==> config.mk <==
export PLATFORM = asap7
export DESIGN_NAME = mem_port_arbiter
export DESIGN_NICKNAME = d
export VERILOG_FILES = /design/src/rtl/mem_port_arbiter.sv
export SDC_FILE = /design/constraint.sdc
export NUM_CORES = 1
export LEC_CHECK = 0
export BUFFER_PORTS_ARGS = -buffer_cell BUFx2_ASAP7_75t_R
export CAP_MARGIN = 25
export CORE_MARGIN = 1
export CORE_UTILIZATION = 25
export CORNER = WC
export CTS_BUF_LIST = BUFx8_ASAP7_75t_R
export CTS_CLUSTER_SIZE = 24
export DETAILED_ROUTE_END_ITERATION = 8
export GPL_TIMING_DRIVEN = 0
export MAX_ROUTING_LAYER = M5
export PLACE_DENSITY = 0.52
export SETUP_SLACK_MARGIN = 2.0
export SYNTH_ARGS = -nofsm -noshare
export SYNTH_HDL_FRONTEND = slang
export SYNTH_SLANG_ARGS = --single-unit
==> constraint.sdc <==
# times in ps, capacitances in fF
create_clock -name clk -period 975 [get_ports clk]
set_clock_uncertainty 20 [all_clocks]
set_input_delay 195 -clock clk [delete_from_list [all_inputs] [get_ports clk]]
set_output_delay 195 -clock clk [all_outputs]
set_load 1 [all_outputs]
==> src/rtl/mem_port_arbiter.sv <==
// ============================================================================
// mem_port_arbiter: serialises lane A then lane B onto one data-memory port
// and stalls the M stage until both accesses of the bundle complete.
// Optional counters: define MEM_ARB_PERF_CNT_EN.
// Revision: 1.0 - initial release
// ============================================================================
`default_nettype none

module mem_port_arbiter #(
  parameter int ADDR_W = 32,
  parameter int DATA_W = 32,
  parameter int CNT_W  = 32
) (
  input  logic              clk,
  input  logic              reset,
  input  logic              mem_to_reg_a,
  input  logic              mem_write_a,
  input  logic [ADDR_W-1:0] addr_a,
  input  logic [DATA_W-1:0] wdata_a,
  input  logic              mem_to_reg_b,
  input  logic              mem_write_b,
  input  logic [ADDR_W-1:0] addr_b,
  input  logic [DATA_W-1:0] wdata_b,
  output logic              mem_req,
  output logic              mem_we,
  output logic [ADDR_W-1:0] mem_addr,
  output logic [DATA_W-1:0] mem_wdata,
  input  logic [DATA_W-1:0] mem_rdata,
  input  logic              mem_ready,
  output logic [DATA_W-1:0] rdata_a,
  output logic [DATA_W-1:0] rdata_b,
  output logic              stall_m
`ifdef MEM_ARB_PERF_CNT_EN
  ,
  output logic [CNT_W-1:0]  stall_cnt,
  output logic [CNT_W-1:0]  conflict_cnt,
  output logic [CNT_W-1:0]  wait_cnt
`endif
);

  typedef enum logic [1:0] {
    IDLE  = 2'd0,
    ACC_A = 2'd1,
    ACC_B = 2'd2,
    DONE  = 2'd3
  } state_t;

  state_t state, state_nxt;
  logic   need_a, need_b;

  assign need_a  = mem_to_reg_a | mem_write_a;
  assign need_b  = mem_to_reg_b | mem_write_b;
  assign stall_m = (need_a | need_b) & (state != DONE);

  always_ff @(posedge clk) begin
    if (reset) state <= IDLE;
    else       state <= state_nxt;
  end

  always_comb begin
    state_nxt = state;
    mem_req   = 1'b0;
    mem_we    = 1'b0;
    mem_addr  = '0;
    mem_wdata = '0;
    case (state)
      IDLE: begin
        if (need_a)      state_nxt = ACC_A;
        else if (need_b) state_nxt = ACC_B;
      end
      ACC_A: begin
        mem_req   = 1'b1;
        mem_we    = mem_write_a;
        mem_addr  = addr_a;
        mem_wdata = wdata_a;
        if (mem_ready) state_nxt = need_b ? ACC_B : DONE;
      end
      ACC_B: begin
        mem_req   = 1'b1;
        mem_we    = mem_write_b;
        mem_addr  = addr_b;
        mem_wdata = wdata_b;
        if (mem_ready) state_nxt = DONE;
      end
      DONE:    state_nxt = IDLE;
      default: state_nxt = IDLE;
    endcase
  end

  // A lane flagged as both load and store behaves as a store, so no capture.
  always_ff @(posedge clk) begin
    if (reset) begin
      rdata_a <= '0;
      rdata_b <= '0;
    end else begin
      if (state == ACC_A && mem_ready && mem_to_reg_a && !mem_write_a)
        rdata_a <= mem_rdata;
      if (state == ACC_B && mem_ready && mem_to_reg_b && !mem_write_b)
        rdata_b <= mem_rdata;
    end
  end

`ifdef MEM_ARB_PERF_CNT_EN
  always_ff @(posedge clk) begin
    if (reset) begin
      stall_cnt    <= '0;
      conflict_cnt <= '0;
      wait_cnt     <= '0;
    end else begin
      if (stall_m)
        stall_cnt <= stall_cnt + 1'b1;
      if (state == IDLE && need_a && need_b)
        conflict_cnt <= conflict_cnt + 1'b1;
      if (mem_req && !mem_ready)
        wait_cnt <= wait_cnt + 1'b1;
    end
  end
`endif

endmodule

`default_nettype wire

==> asap7_excerpts/config.mk <==
# From asap7/config.mk (excerpt)
# A value set with ?= is a default, which the design's own settings replace.
export DONT_USE_CELLS          = *x1p*_ASAP7* *xp*_ASAP7*
export DONT_USE_CELLS          += SDF* ICG*
export PLACE_DENSITY ?= 0.60
export MIN_ROUTING_LAYER       ?= M2
export MIN_CLK_ROUTING_LAYER   ?= M4
export MAX_ROUTING_LAYER       ?= M7
==> asap7_excerpts/tech.lef <==
# From asap7/lef/asap7_tech_1x_201209.lef (excerpt)
LAYER M2
  TYPE ROUTING ;
  DIRECTION HORIZONTAL ;
  WIDTH 0.018 ;
  PITCH 0.045 0.036 ;
END M2
LAYER M3
  TYPE ROUTING ;
  DIRECTION VERTICAL ;
  PITCH 0.036 ;
  WIDTH 0.018 ;
END M3
LAYER M4
  TYPE ROUTING ;
  DIRECTION HORIZONTAL ;
  PITCH 0.048 ;
  WIDTH 0.024 ;
END M4
LAYER M5
  TYPE ROUTING ;
  DIRECTION VERTICAL ;
  PITCH 0.048 ;
  WIDTH 0.024 ;
END M5
LAYER M6
  TYPE ROUTING ;
  DIRECTION HORIZONTAL ;
  PITCH 0.064 ;
  WIDTH 0.032 ;
END M6
LAYER M7
  TYPE ROUTING ;
  DIRECTION VERTICAL ;
  PITCH 0.064 ;
  WIDTH 0.032 ;
  TYPE ROUTING ;
  DIRECTION VERTICAL ;
END M7
# From asap7/lef/asap7sc7p5t_28_R_1x_220121a.lef (excerpt)
SITE asap7sc7p5t
  CLASS CORE ;
  SIZE 0.054 BY 0.270 ;
END asap7sc7p5t
==> asap7_excerpts/setRC.tcl <==
# From asap7/setRC.tcl (excerpt)
# kohm/um and fF/um, for estimates until the routed wires are extracted.
set_layer_rc -layer M2 -resistance 4.62311E-02 -capacitance 1.84542E-01
set_layer_rc -layer M3 -resistance 3.63251E-02 -capacitance 1.53955E-01
set_layer_rc -layer M4 -resistance 2.03083E-02 -capacitance 1.89434E-01
set_layer_rc -layer M5 -resistance 1.93005E-02 -capacitance 1.71593E-01
set_layer_rc -layer M6 -resistance 1.18619E-02 -capacitance 1.76146E-01
set_layer_rc -layer M7 -resistance 1.25311E-02 -capacitance 1.47030E-01
set_wire_rc -signal -resistance 3.23151E-02 -capacitance 1.73323E-01
set_wire_rc -clock -resistance 5.13971E-02 -capacitance 1.44549E-01
==> asap7_excerpts/cells.lib <==
/* An excerpt, not the whole library; the values are those that the flow read. Cells: for some kinds
   of gate, the type with the most instances after synthesis of run 1. Some cells of the worst setup
   path after synthesis of run 1 are included. Delay tables are given for some arcs of that path,
   cut to the rows and columns near its slews and loads. Where several tables fit an arc's edges,
   the slowest sets its delay; tables that set no delay on this path are left out. The other tables
   are samples, cut to their first index points. All files have the units and conditions of the
   first. Other cells, attributes and tables are omitted. */
/* asap7/lib/NLDM/asap7sc7p5t_AO_RVT_SS_nldm_211120.lib.gz */
library (asap7sc7p5t_AO_RVT_SS_nldm_211120) {
  delay_model : table_lookup;
  capacitive_load_unit (1,ff);
  leakage_power_unit : "1pW";
  time_unit : "1ps";
  voltage_unit : "1V";
  nom_temperature : 100;
  nom_voltage : 0.63;
  operating_conditions (PVT_0P63V_100C) {
    process : 1;
    temperature : 100;
    voltage : 0.63;
  }
  lu_table_template (delay_template_7x7_x1) {
    variable_1 : input_net_transition;
    variable_2 : total_output_net_capacitance;
  }
  power_lut_template (power_template_7x7_x1) {
    variable_1 : input_transition_time;
    variable_2 : total_output_net_capacitance;
  }
  cell (AO22x1_ASAP7_75t_R) {
    area : 0.13122;
    leakage_power () {
      value : 1510.12;
    }
    pin (Y) {
      direction : output;
      function : "(A1 * A2) + (B1 * B2)";
      timing () {
        related_pin : "B1";
        timing_sense : positive_unate;
        timing_type : combinational;
        when : "(!A1 * A2 * B2)";
        cell_fall (delay_template_7x7_x1) {
          index_1 ("10, 20, 40, 80");
          index_2 ("0.72, 1.44");
          values ( \
            "38.6059, 43.6592", \
            "41.4585, 46.5315", \
            "47.8539, 52.953", \
            "58.5757, 63.8016" \
          );
        }
      }
      internal_power () {
        related_pin : "B2";
        when : "(!A1 * !A2 * B1)";
        rise_power (power_template_7x7_x1) {
          index_1 ("5, 10");
          index_2 ("0.72, 1.44");
          values ( \
            "0.0840457, 0.0871808", \
            "0.0824583, 0.0854014" \
          );
        }
      }
    }
    pin (A1) {
      direction : input;
      capacitance : 0.347415;
    }
    pin (A2) {
      direction : input;
      capacitance : 0.380679;
    }
    pin (B1) {
      direction : input;
      capacitance : 0.36981;
    }
    pin (B2) {
      direction : input;
      capacitance : 0.395381;
    }
  }
}
/* asap7/lib/NLDM/asap7sc7p5t_INVBUF_RVT_SS_nldm_220122.lib.gz */
library (asap7sc7p5t_INVBUF_RVT_SS_nldm_211120) {
  lu_table_template (delay_template_7x7_x1) {
    variable_1 : input_net_transition;
    variable_2 : total_output_net_capacitance;
  }
  cell (BUFx2_ASAP7_75t_R) {
    area : 0.0729;
    pin (Y) {
      direction : output;
      function : "A";
      timing () {
        related_pin : "A";
        timing_sense : positive_unate;
        timing_type : combinational;
        cell_fall (delay_template_7x7_x1) {
          index_1 ("10, 20, 40");
          index_2 ("1.44, 2.88, 5.76");
          values ( \
            "29.3422, 33.9744, 41.8852", \
            "32.9584, 37.607, 45.5072", \
            "39.9892, 44.6455, 52.5143" \
          );
        }
      }
    }
    pin (A) {
      direction : input;
      capacitance : 0.5065;
    }
  }
  cell (INVx1_ASAP7_75t_R) {
    area : 0.04374;
    leakage_power () {
      value : 707.158;
    }
    pin (Y) {
      direction : output;
      function : "!A";
      timing () {
        related_pin : "A";
        timing_sense : negative_unate;
        timing_type : combinational;
        cell_fall (delay_template_7x7_x1) {
          index_1 ("20, 40, 80");
          index_2 ("1.44, 2.88, 5.76");
          values ( \
            "17.2632, 24.2587, 38.2193", \
            "23.5335, 31.9242, 45.8725", \
            "32.2549, 44.0278, 61.344" \
          );
        }
      }
    }
    pin (A) {
      direction : input;
      capacitance : 0.578766;
    }
  }
}
/* asap7/lib/NLDM/asap7sc7p5t_OA_RVT_SS_nldm_211120.lib.gz */
library (asap7sc7p5t_OA_RVT_SS_nldm_211120) {
  cell (OA211x2_ASAP7_75t_R) {
    area : 0.11664;
    leakage_power () {
      value : 2244.72;
    }
    pin (Y) {
      direction : output;
      function : "(A1 * B * C) + (A2 * B * C)";
    }
    pin (A1) {
      direction : input;
      capacitance : 0.452518;
    }
    pin (A2) {
      direction : input;
      capacitance : 0.481403;
    }
    pin (B) {
      direction : input;
      capacitance : 0.364942;
    }
    pin (C) {
      direction : input;
      capacitance : 0.375156;
    }
  }
}
/* asap7/lib/NLDM/asap7sc7p5t_SEQ_RVT_SS_nldm_220123.lib */
library (asap7sc7p5t_SEQ_RVT_SS_nldm_220123) {
  lu_table_template (delay_template_7x7) {
    variable_1 : input_net_transition;
    variable_2 : total_output_net_capacitance;
  }
  power_lut_template (passive_power_template_7x1) {
    variable_1 : input_transition_time;
  }
  cell (DFFHQNx1_ASAP7_75t_R) {
    area : 0.2916;
    leakage_power () {
      value : 3148.24;
    }
    pin (QN) {
      direction : output;
      function : "IQN";
      timing () {
        related_pin : "CLK";
        timing_sense : non_unate;
        timing_type : rising_edge;
        cell_rise (delay_template_7x7) {
          index_1 ("5, 10, 20");
          index_2 ("2.88, 5.76, 11.52");
          values ( \
            "89.0468, 110.158, 148.157", \
            "90.8545, 111.962, 149.964", \
            "94.5251, 115.641, 153.635" \
          );
        }
      }
    }
    pin (CLK) {
      direction : input;
      capacitance : 0.446638;
      internal_power () {
        when : "(!D * !QN)";
        fall_power (passive_power_template_7x1) {
          index_1 ("5, 10");
          values ( \
            "0.451302, 0.449199" \
          );
        }
      }
    }
    pin (D) {
      direction : input;
      capacitance : 0.524726;
    }
    ff (IQN,IQNN) {
      clocked_on : "CLK";
      next_state : "!D";
    }
  }
}
/* asap7/lib/NLDM/asap7sc7p5t_SIMPLE_RVT_SS_nldm_211120.lib.gz */
library (asap7sc7p5t_SIMPLE_RVT_SS_nldm_211120) {
  lu_table_template (delay_template_7x7_x1) {
    variable_1 : input_net_transition;
    variable_2 : total_output_net_capacitance;
  }
  cell (AND2x2_ASAP7_75t_R) {
    area : 0.08748;
    pin (Y) {
      direction : output;
      function : "(A * B)";
      timing () {
        related_pin : "A";
        timing_sense : positive_unate;
        timing_type : combinational;
        cell_fall (delay_template_7x7_x1) {
          index_1 ("20, 40");
          index_2 ("1.44, 2.88");
          values ( \
            "34.9035, 39.6551", \
            "42.3114, 47.0452" \
          );
        }
      }
    }
    pin (A) {
      direction : input;
      capacitance : 0.447496;
    }
    pin (B) {
      direction : input;
      capacitance : 0.490388;
    }
  }
  cell (NAND2x1_ASAP7_75t_R) {
    area : 0.08748;
    leakage_power () {
      value : 1019.9;
    }
    pin (Y) {
      direction : output;
      function : "(!A) + (!B)";
    }
    pin (A) {
      direction : input;
      capacitance : 0.924899;
    }
    pin (B) {
      direction : input;
      capacitance : 0.924444;
    }
  }
}
# --- Use of the excerpt's cells after synthesis of run 1 ---
synth_cell_usage:
  columns: ["cell_type", "count", "total_area_um2"]
  rows:
  - ["INVx1", 69, 3.018]
  - ["DFFHQNx1", 66, 19.246]
  - ["AO22x1", 65, 8.529]
  - ["OA211x2", 63, 7.348]
  - ["NAND2x1", 63, 5.511]
  - ["BUFx2", 45, 3.280]
  - ["AND2x2", 3, 0.262]
  - ["other types (16)", 71, 9.521]
  - ["all cells", 445, 56.716]

# --- Cell delays on the worst setup path before layout of run 1 ---
# OpenSTA, ideal clock, no wires.
synth_path_start:
  kind: "register to output"
  launch_clk_at_ps: 0.0
synth_arcs:
  columns: ["cell_type", "pins", "edge_in_out", "input_transition_ps", "load_fF", "arc_delay_ps", "out_arrival_ps"]
  rows:
  - ["DFFHQNx1", "CLK to QN", "rise to rise", 0.0, 3.06, 88.5, 88.5]
  - ["INVx1", "A to Y", "rise to fall", 61.2, 2.02, 32.2, 120.8]
  - ["AND2x2", "A to Y", "fall to fall", 34.5, 1.52, 40.5, 161.3]
  - ["BUFx2", "A to Y", "fall to fall", 17.6, 4.34, 40.7, 202.0]
  - ["BUFx2", "A to Y", "fall to fall", 28.7, 3.65, 42.8, 244.8]
  - ["AO22x1", "B1 to Y", "fall to fall", 25.6, 1.00, 45.2, 290.1]
synth_path_end:
  t_arrival_ps: 290.1
  required_ps: 760.0
  path_slack_ps: 469.9

==> impl_results.md, run 1 <==
- Slew @ Worst Pin: 90.6 ps
- Status: finished clean
- Die Width: 17.1 um
- M2 wire length: 700 um
- M2 usage: 15.9%
- M3 Use GR: 13.9%
- First-pass GRT wire length: 2820 um
- Async set-reset flop share out of synthesis: 0%
- WL/cell: 2.18 um
- Max Freq: 1530 MHz
- Die area: 291 um^2
- Clock sink count: 66
- LEAKAGE: 1380 nW
- CTS Root Cell: BUFx8
- Seq cells post-synth: 66
- Clock transition at the registers of the reported paths: 22 ps
- Syn Nets: 612
- Vias: 5116
- Setup TNS: 0 ps
- First drt pass iteration count: 3
- Post-CTS Setup Inserts: 0
- Final wirelength: 1900 um
- Vias/cell: 5.89
- Min-delay src: state[1]
- Rel. slew slack: 71.7%
- VDD IR max: 0.000643 V
- CP Cell Sequence: INVx1 > AND2x2 > BUFx2 > BUFx2 > AO22x1 > BUFx2
- RSZ-0062 raised after global routing: no
- Int Pwr: 0.121 mW
- Detailed Route Iter0 Violations: 76
- Reg2Reg Depth: 7
- Slowest Stage Delay on Critical Path: 103 ps
- # resized after CTS: 0
- Share of cells above drive strength 1: 63.7%
- CP Data Arrival Time: 440 ps
- N_diodes: 0
- Busiest grt layer: M2
- Routed M4 length: 317 um
- CTS Hold Bufs: 0
- Max Cap Viol: 0
- GR Layer Usage M4: 6.36%
- DIE HEIGHT: 17.1 um
- H-tree levels: 3
- PD cells: 1970 mW/mm^2
- Fin. max-slew vios: 0
- Clk buf depth: 2
- Switching pwr: 0.0428 mW
- CTS Buf Count: 9
- Initial core utilization: 25.4%
- Post-Place Cell Area: 81.6 um^2
- Final min period: 655 ps
- Commonest register cell after synthesis: DFFHQNx1
- Reg2reg end: rdata_b[27]
- Library cells used by synthesis: 23
- Cells after DPL: 852
- CP dominant cell by count: BUFx2
- Register-to-register setup slack: 539 ps
- Clock power share: 31.9%
- Post-route cell area: 83.7 um^2
- Final hold vios: 0
- CTS tree: built
- Final ANT Viol Nets: 0
- Sequential fraction of the synthesis area: 33.9%
- Hold path cells: 2
- Global Route Usage Sum: 10.3%
- Finished Core Util: 37.6%
- Port Buffer Count: 297
- Flop pwr share: 41.1%
- Final period util: 67.2%
- I/O pin count: 298
- WHS: 106 ps
- Cells after Synth: 445
- Row count: 55
- Hold path endpoint: state[1]
- Setup crit end kind: primary output
- Gpl congestion: 0.666
- Layout Cells excl Fill: 868
- Fill cells: 1147
- CORE AREA: 223 um^2
- Synth Cell Area: 56.7 um^2
- Number of global-route vias before repair: 5506
- Drt drc: 0
- Net count reported at finish: 920
- Worst Path Required: 760 ps
- Reg2reg start: state[0]
- Worst-skew pair later-pin latency: 75 ps
- Sw Ratio: 26.0%
- YS warnings: 1
- Hpwl dp: 1580 um
- Congestion Overflow GR: 0
- Startpoint types: register
- Avg Synthesized Cell Area: 0.127 um^2
- Comb power frac: 27.0%
- Crit Path Max Fanout: 10
- CP Class: reg -> out
- Routed wl M3: 760 um
- Area delta synth->final: 47.6%
- Setup violators final: 0
- CP max stage cell: DFFHQNx1
- Largest net degree at the start of global routing: 12
- Path category of the worst min-delay check: reg -> reg
## synthesized netlist by cell type (3+ instances only)
cell type	count	area share, %
OA211x2	63	13
BUFx3	12	1.9
BUFx12f	7	3.2
NAND2x1	63	9.7
DFFHQNx1	66	34
INVx1	69	5.3
AND2x2	3	0.46
OR3x1	3	0.46
AO22x1	65	15
BUFx2	45	5.8
BUFx6f	33	8.5
## power groups by stage
stage | clock [mW] | combinational, mW | sequential, mW
after global placement | 0 | 0.0447 | 0.0698
after global routing | 0.0564 | 0.0469 | 0.0678
after CTS | 0.0542 | 0.0450 | 0.0677
after detailed placement | 0 | 0.0447 | 0.0698
final | 0.0527 | 0.0445 | 0.0677
after floorplan | 0 | 0.0219 | 0.0696
## per-stage QoR
step | setup WS, ps | power (mW)
6_report | 320 | 0.165
5_1_grt | 299 | 0.171
4_1_cts | 316 | 0.167
3_5_place_dp | 406 | 0.115
3_3_place_gp | 408 | 0.114
2_1_floorplan | 470 | 0.0915
## cell usage in the layout (no fill, tap or decap)
cell type  count
BUFx2        342
OR3x1          3
DFFHQNx1      66
AND2x2         3
INVx3          2
INVx4          1
BUFx12f        7
OR4x1          1
BUFx4f         1
BUFx3         12
NOR2x1         2
AO22x1        65
AND4x1         1
INVx2          4
OA21x2         2
OR4x2          1
AO21x1         2
OA211x2       63
OR2x2          1
BUFx6f        33
INVx1         70
NAND2x1       63
AOI21x1        1
OR5x2          1
BUFx8         10
OR5x1          1
## metal layers
| layer | part of all wire, % | vias up |
|---|---|---|
| M3 | 40 | 437 |
| M6 | 0 | 0 |
| M7 | 0 | - |
| M5 | 6.2 | 0 |
| M4 | 17 | 112 |
| M1 | - | 2061 |
| M2 | 37 | 2506 |
## final cells by class
cell class / instances / area [um^2] / share of cell area [%]
clock buffer: 10 / 1.75 / 2.09
tap: 110 / 3.21 / 3.83
clock inverter: 6 / 0.394 / 0.470
inverter: 71 / 3.13 / 3.74
multi-input combinational: 210 / 23.2 / 27.8
sequential: 66 / 19.2 / 23.0
buffer: 98 / 11.1 / 13.3
timing repair buffer: 297 / 21.7 / 25.9
## logic make-up after synthesis
family | share of synthesized area (%)
flops | 33.9
buf+inv | 25.1
simple gates | 12.1
compound gates | 28.9
## worst max-delay path, delay by kind of cell (launching register included)
kind                   cells  cell delay, ps
and+or+nand+nor            1              44
buffers and inverters      4             167
DFF                        1             103
AOI/OAI and AO/OA          1              48
## worst max-delay path by stage
stage | end | slack (ps) | startpoint | cells after the start
2_1_floorplan | mem_addr[0] | 470 | state[1] | 5
3_3_place_gp | mem_addr[3] | 408 | state[1] | 6
3_5_place_dp | mem_addr[3] | 406 | state[1] | 6
4_1_cts | mem_addr[3] | 316 | state[1] | 6
5_1_grt | mem_addr[3] | 299 | state[1] | 6
6_report | mem_addr[2] | 320 | state[1] | 6
## sequential cells by signal, summed over array words and instances (netlist names)
register	flops
state	2
rdata_b	32
rdata_a	32
No activity file was read; power rests on OpenSTA's default activity.
==> run 2, diff against run 1 <==
--- a/config.mk
+++ b/config.mk
@@ -5,6 +5,7 @@
 export SDC_FILE = /design/constraint.sdc
 export NUM_CORES = 1
 export LEC_CHECK = 0
+export ABC_AREA = 1
 export BUFFER_PORTS_ARGS = -buffer_cell BUFx2_ASAP7_75t_R
 export CAP_MARGIN = 25
 export CORE_MARGIN = 1
@@ -15,7 +16,7 @@
 export DETAILED_ROUTE_END_ITERATION = 8
 export GPL_TIMING_DRIVEN = 0
 export MAX_ROUTING_LAYER = M5
-export PLACE_DENSITY = 0.52
+export PLACE_DENSITY = 0.53
 export SETUP_SLACK_MARGIN = 2.0
 export SYNTH_ARGS = -nofsm -noshare
 export SYNTH_HDL_FRONTEND = slang
==> constraint.sdc (replaced) <==
# times in ps, capacitances in fF
create_clock -name clk -period 542 [get_ports clk]
set_clock_uncertainty 20 [all_clocks]
set_input_delay 108.4 -clock clk [delete_from_list [all_inputs] [get_ports clk]]
set_output_delay 108.4 -clock clk [all_outputs]
set_load 1 [all_outputs]
==> run 2 against run 1 <==
- count of clock-buffer cells in the layout up 2
- core utilization shrank 0.50 points
- non-clock buffer count shrank 45
- final cell count rose by 3.1%
- register-to-register slack got worse by 420 ps
- hold slack lost 46 ps
- flip-flop and latch count is the same
- global-route usage fell by 0.091 points
- total power increased by 120%
- via count grew 9.4%
==> impl_results.md, run 2 <==
- Most area-consuming cells after synthesis: DFFHQNx1 (32%), NAND3x1 (17%), AO22x1 (14%), AOI21x1 (13%), AO21x1 (9.4%)
- Synth top cells by count: AOI21x1 (67), DFFHQNx1 (66), AO21x1 (65), AO22x1 (65), INVx1 (65)
- Port Buffer Count: 296
- YS warnings: 1
- Simple-Gate Fraction of Synth Area: 20.4%
- M2 wire length: 760 um
- Max Freq: 1900 MHz
- Commonest non-fill, non-tap cell in the layout: BUFx2
- Layout Cells excl Fill: 895
- Synth Cell Area: 60.4 um^2
- Compound-Gate Fraction of Synth Area: 36.6%
- N_diodes: 0
- Setup violators final: 0
- Row count: 57
- Post-Place Setup Slack: 28.3 ps
- Number of global-route vias before repair: 5417
- CORE AREA: 239 um^2
- Slew @ Worst Pin: 106 ps
- Xor/xnor share of the synthesized area: 0%
- Path category of the worst min-delay check: in -> reg
- Area delta synth->final: 46.3%
- WL/cell: 2.30 um
- Share of cells above drive strength 1: 48.1%
- Commonest register cell after synthesis: DFFHQNx1
- Top layer in use: M5
- CTS tree: built
- WHS: 59.3 ps
- Die Width: 17.5 um
- Crit Path Max Fanout: 10
- PD cells: 4060 mW/mm^2
- Routed wl M3: 904 um
- Clock sink count: 66
- Largest net degree at the start of global routing: 11
- Max Cap Viol: 0
- Final ANT Viol Nets: 0
- Worst Path Required: 414 ps
- Drt drc: 0
- Async set-reset flop share out of synthesis: 0%
- Fin. max-slew vios: 0
- Final period util: 97.3%
- Net count reported at finish: 945
- CTS Buf Count: 9
- Final hold vios: 0
- Global Route Usage Sum: 10.2%
- Cells after DPL: 875
- LEAKAGE: 1140 nW
- Largest family of logic cells by synthesized area: compound AO/OA/AOI/OAI gates
- Final min period: 527 ps
- CTS Root Cell: BUFx8
- Hpwl dp: 1710 um
- CP Class: reg -> out
- Biggest registers after layout: rdata_a x32, rdata_b x32, state x2
- First-pass GRT wire length: 3000 um
- DIE HEIGHT: 17.5 um
- Avg Synthesized Cell Area: 0.130 um^2
- Setup crit end kind: primary output
- I/O pin count: 298
- Clock transition at the registers of the reported paths: 22 ps
- Post-Place Cell Area: 85.3 um^2
- Worst-skew pair later-pin latency: 75 ps
- Vias/cell: 6.25
- Setup TNS: 0 ps
- Final wirelength: 2060 um
- Share of the synthesized area in the top cell type: 31.9%
- CP Data Arrival Time: 399 ps
- Largest area contributor in the netlist: DFFHQNx1
- Vias: 5597
- Library cells used by synthesis: 16
- Syn Nets: 632
- Initial core utilization: 25.3%
- Clk buf depth: 2
- Gpl congestion: 0.596
- Rel. slew slack: 66.9%
- Congestion Overflow GR: 0
- Top-count cell post-synth: AOI21x1
- Detailed Route Iter0 Violations: 81
- Adder-Cell Fraction of Synth Area: 0%
- Sequential fraction of the synthesis area: 31.9%
- Commonest cells after routing, fill and taps aside: BUFx2 (325), AOI21x1 (67), DFFHQNx1 (66)
- Seq cells post-synth: 66
- Routed M4 length: 240 um
- Cells after Synth: 465
- VDD IR max: 0.00118 V
- First drt pass iteration count: 3
- Status: finished clean
- Startpoint types: register
- H-tree levels: 3
- Post-route cell area: 88.4 um^2
- Die area: 308 um^2
- Setup WS post-layout: 14.8 ps
[run 2: path summary, 6_finish.rpt]
check	start	endpoint	slack, ps	cells after the start
hold reg to reg	rdata_a[0]	rdata_a[0]	77	2
setup reg to reg	state[1]	rdata_b[30]	123	7
hold / removal	mem_rdata[12]	rdata_a[12]	59	3
setup / recovery	state[1]	mem_addr[1]	15	7
[run 2: metal layers]
layer  GRT usage, %  vias up
M7                -        -
M6                -        0
M5             3.74        0
M4             2.84      145
M3             15.2      407
M2             16.8     2810
M1                -     2235
[run 2: stage by stage]
| stage | power [mW] | utilization, % |
|---|---|---|
| after floorplan | 0.198 | - |
| after global placement | 0.259 | 35.8 |
| after detailed placement | 0.258 | 35.8 |
| after CTS | 0.361 | 37.0 |
| after global routing | 0.373 | 37.0 |
| final | 0.359 | 37.0 |
[run 2: kinds of logic (layout without fill, tap and decap cells)]
family	after synthesis	after routing
buffers and inverters	116	432
DFF	66	66
AOI/OAI and AO/OA	198	198
and+or+nand+nor	85	85
[run 2: power breakdown]
group | switching (mW) | internal (mW)
combinational | 0.0686 | 0.0675
clock | 0.0412 | 0.0595
sequential | 0.00217 | 0.119
total | 0.112 | 0.246
[run 2: worst max-delay path, cell delays in order (launching register included)]
cell,delay (ps)
DFFHQNx1,107
INVx2,29
NAND2x2,26
INVx2,15
BUFx6f,32
BUFx4f,36
AO22x1,43
BUFx2,32
[run 2: timing repair]
item	in CTS	in global routing
pin swaps	2	0
setup endpoints to repair	55	50
resized for setup	8	9
setup buffers	6	1
hold buffers	0	0
[run 2: cell type report]
cell class	count	area (um^2)
Timing Repair Buffer	303	22.1
Clock buffer	12	2.10
Sequential cell	66	19.2
Inverter	68	3.03
Clock inverter	2	0.146
Multi-Input combinational cell	283	34.5
Buffer	47	3.95
Tap cell	114	3.32
Fill cell	1213	150
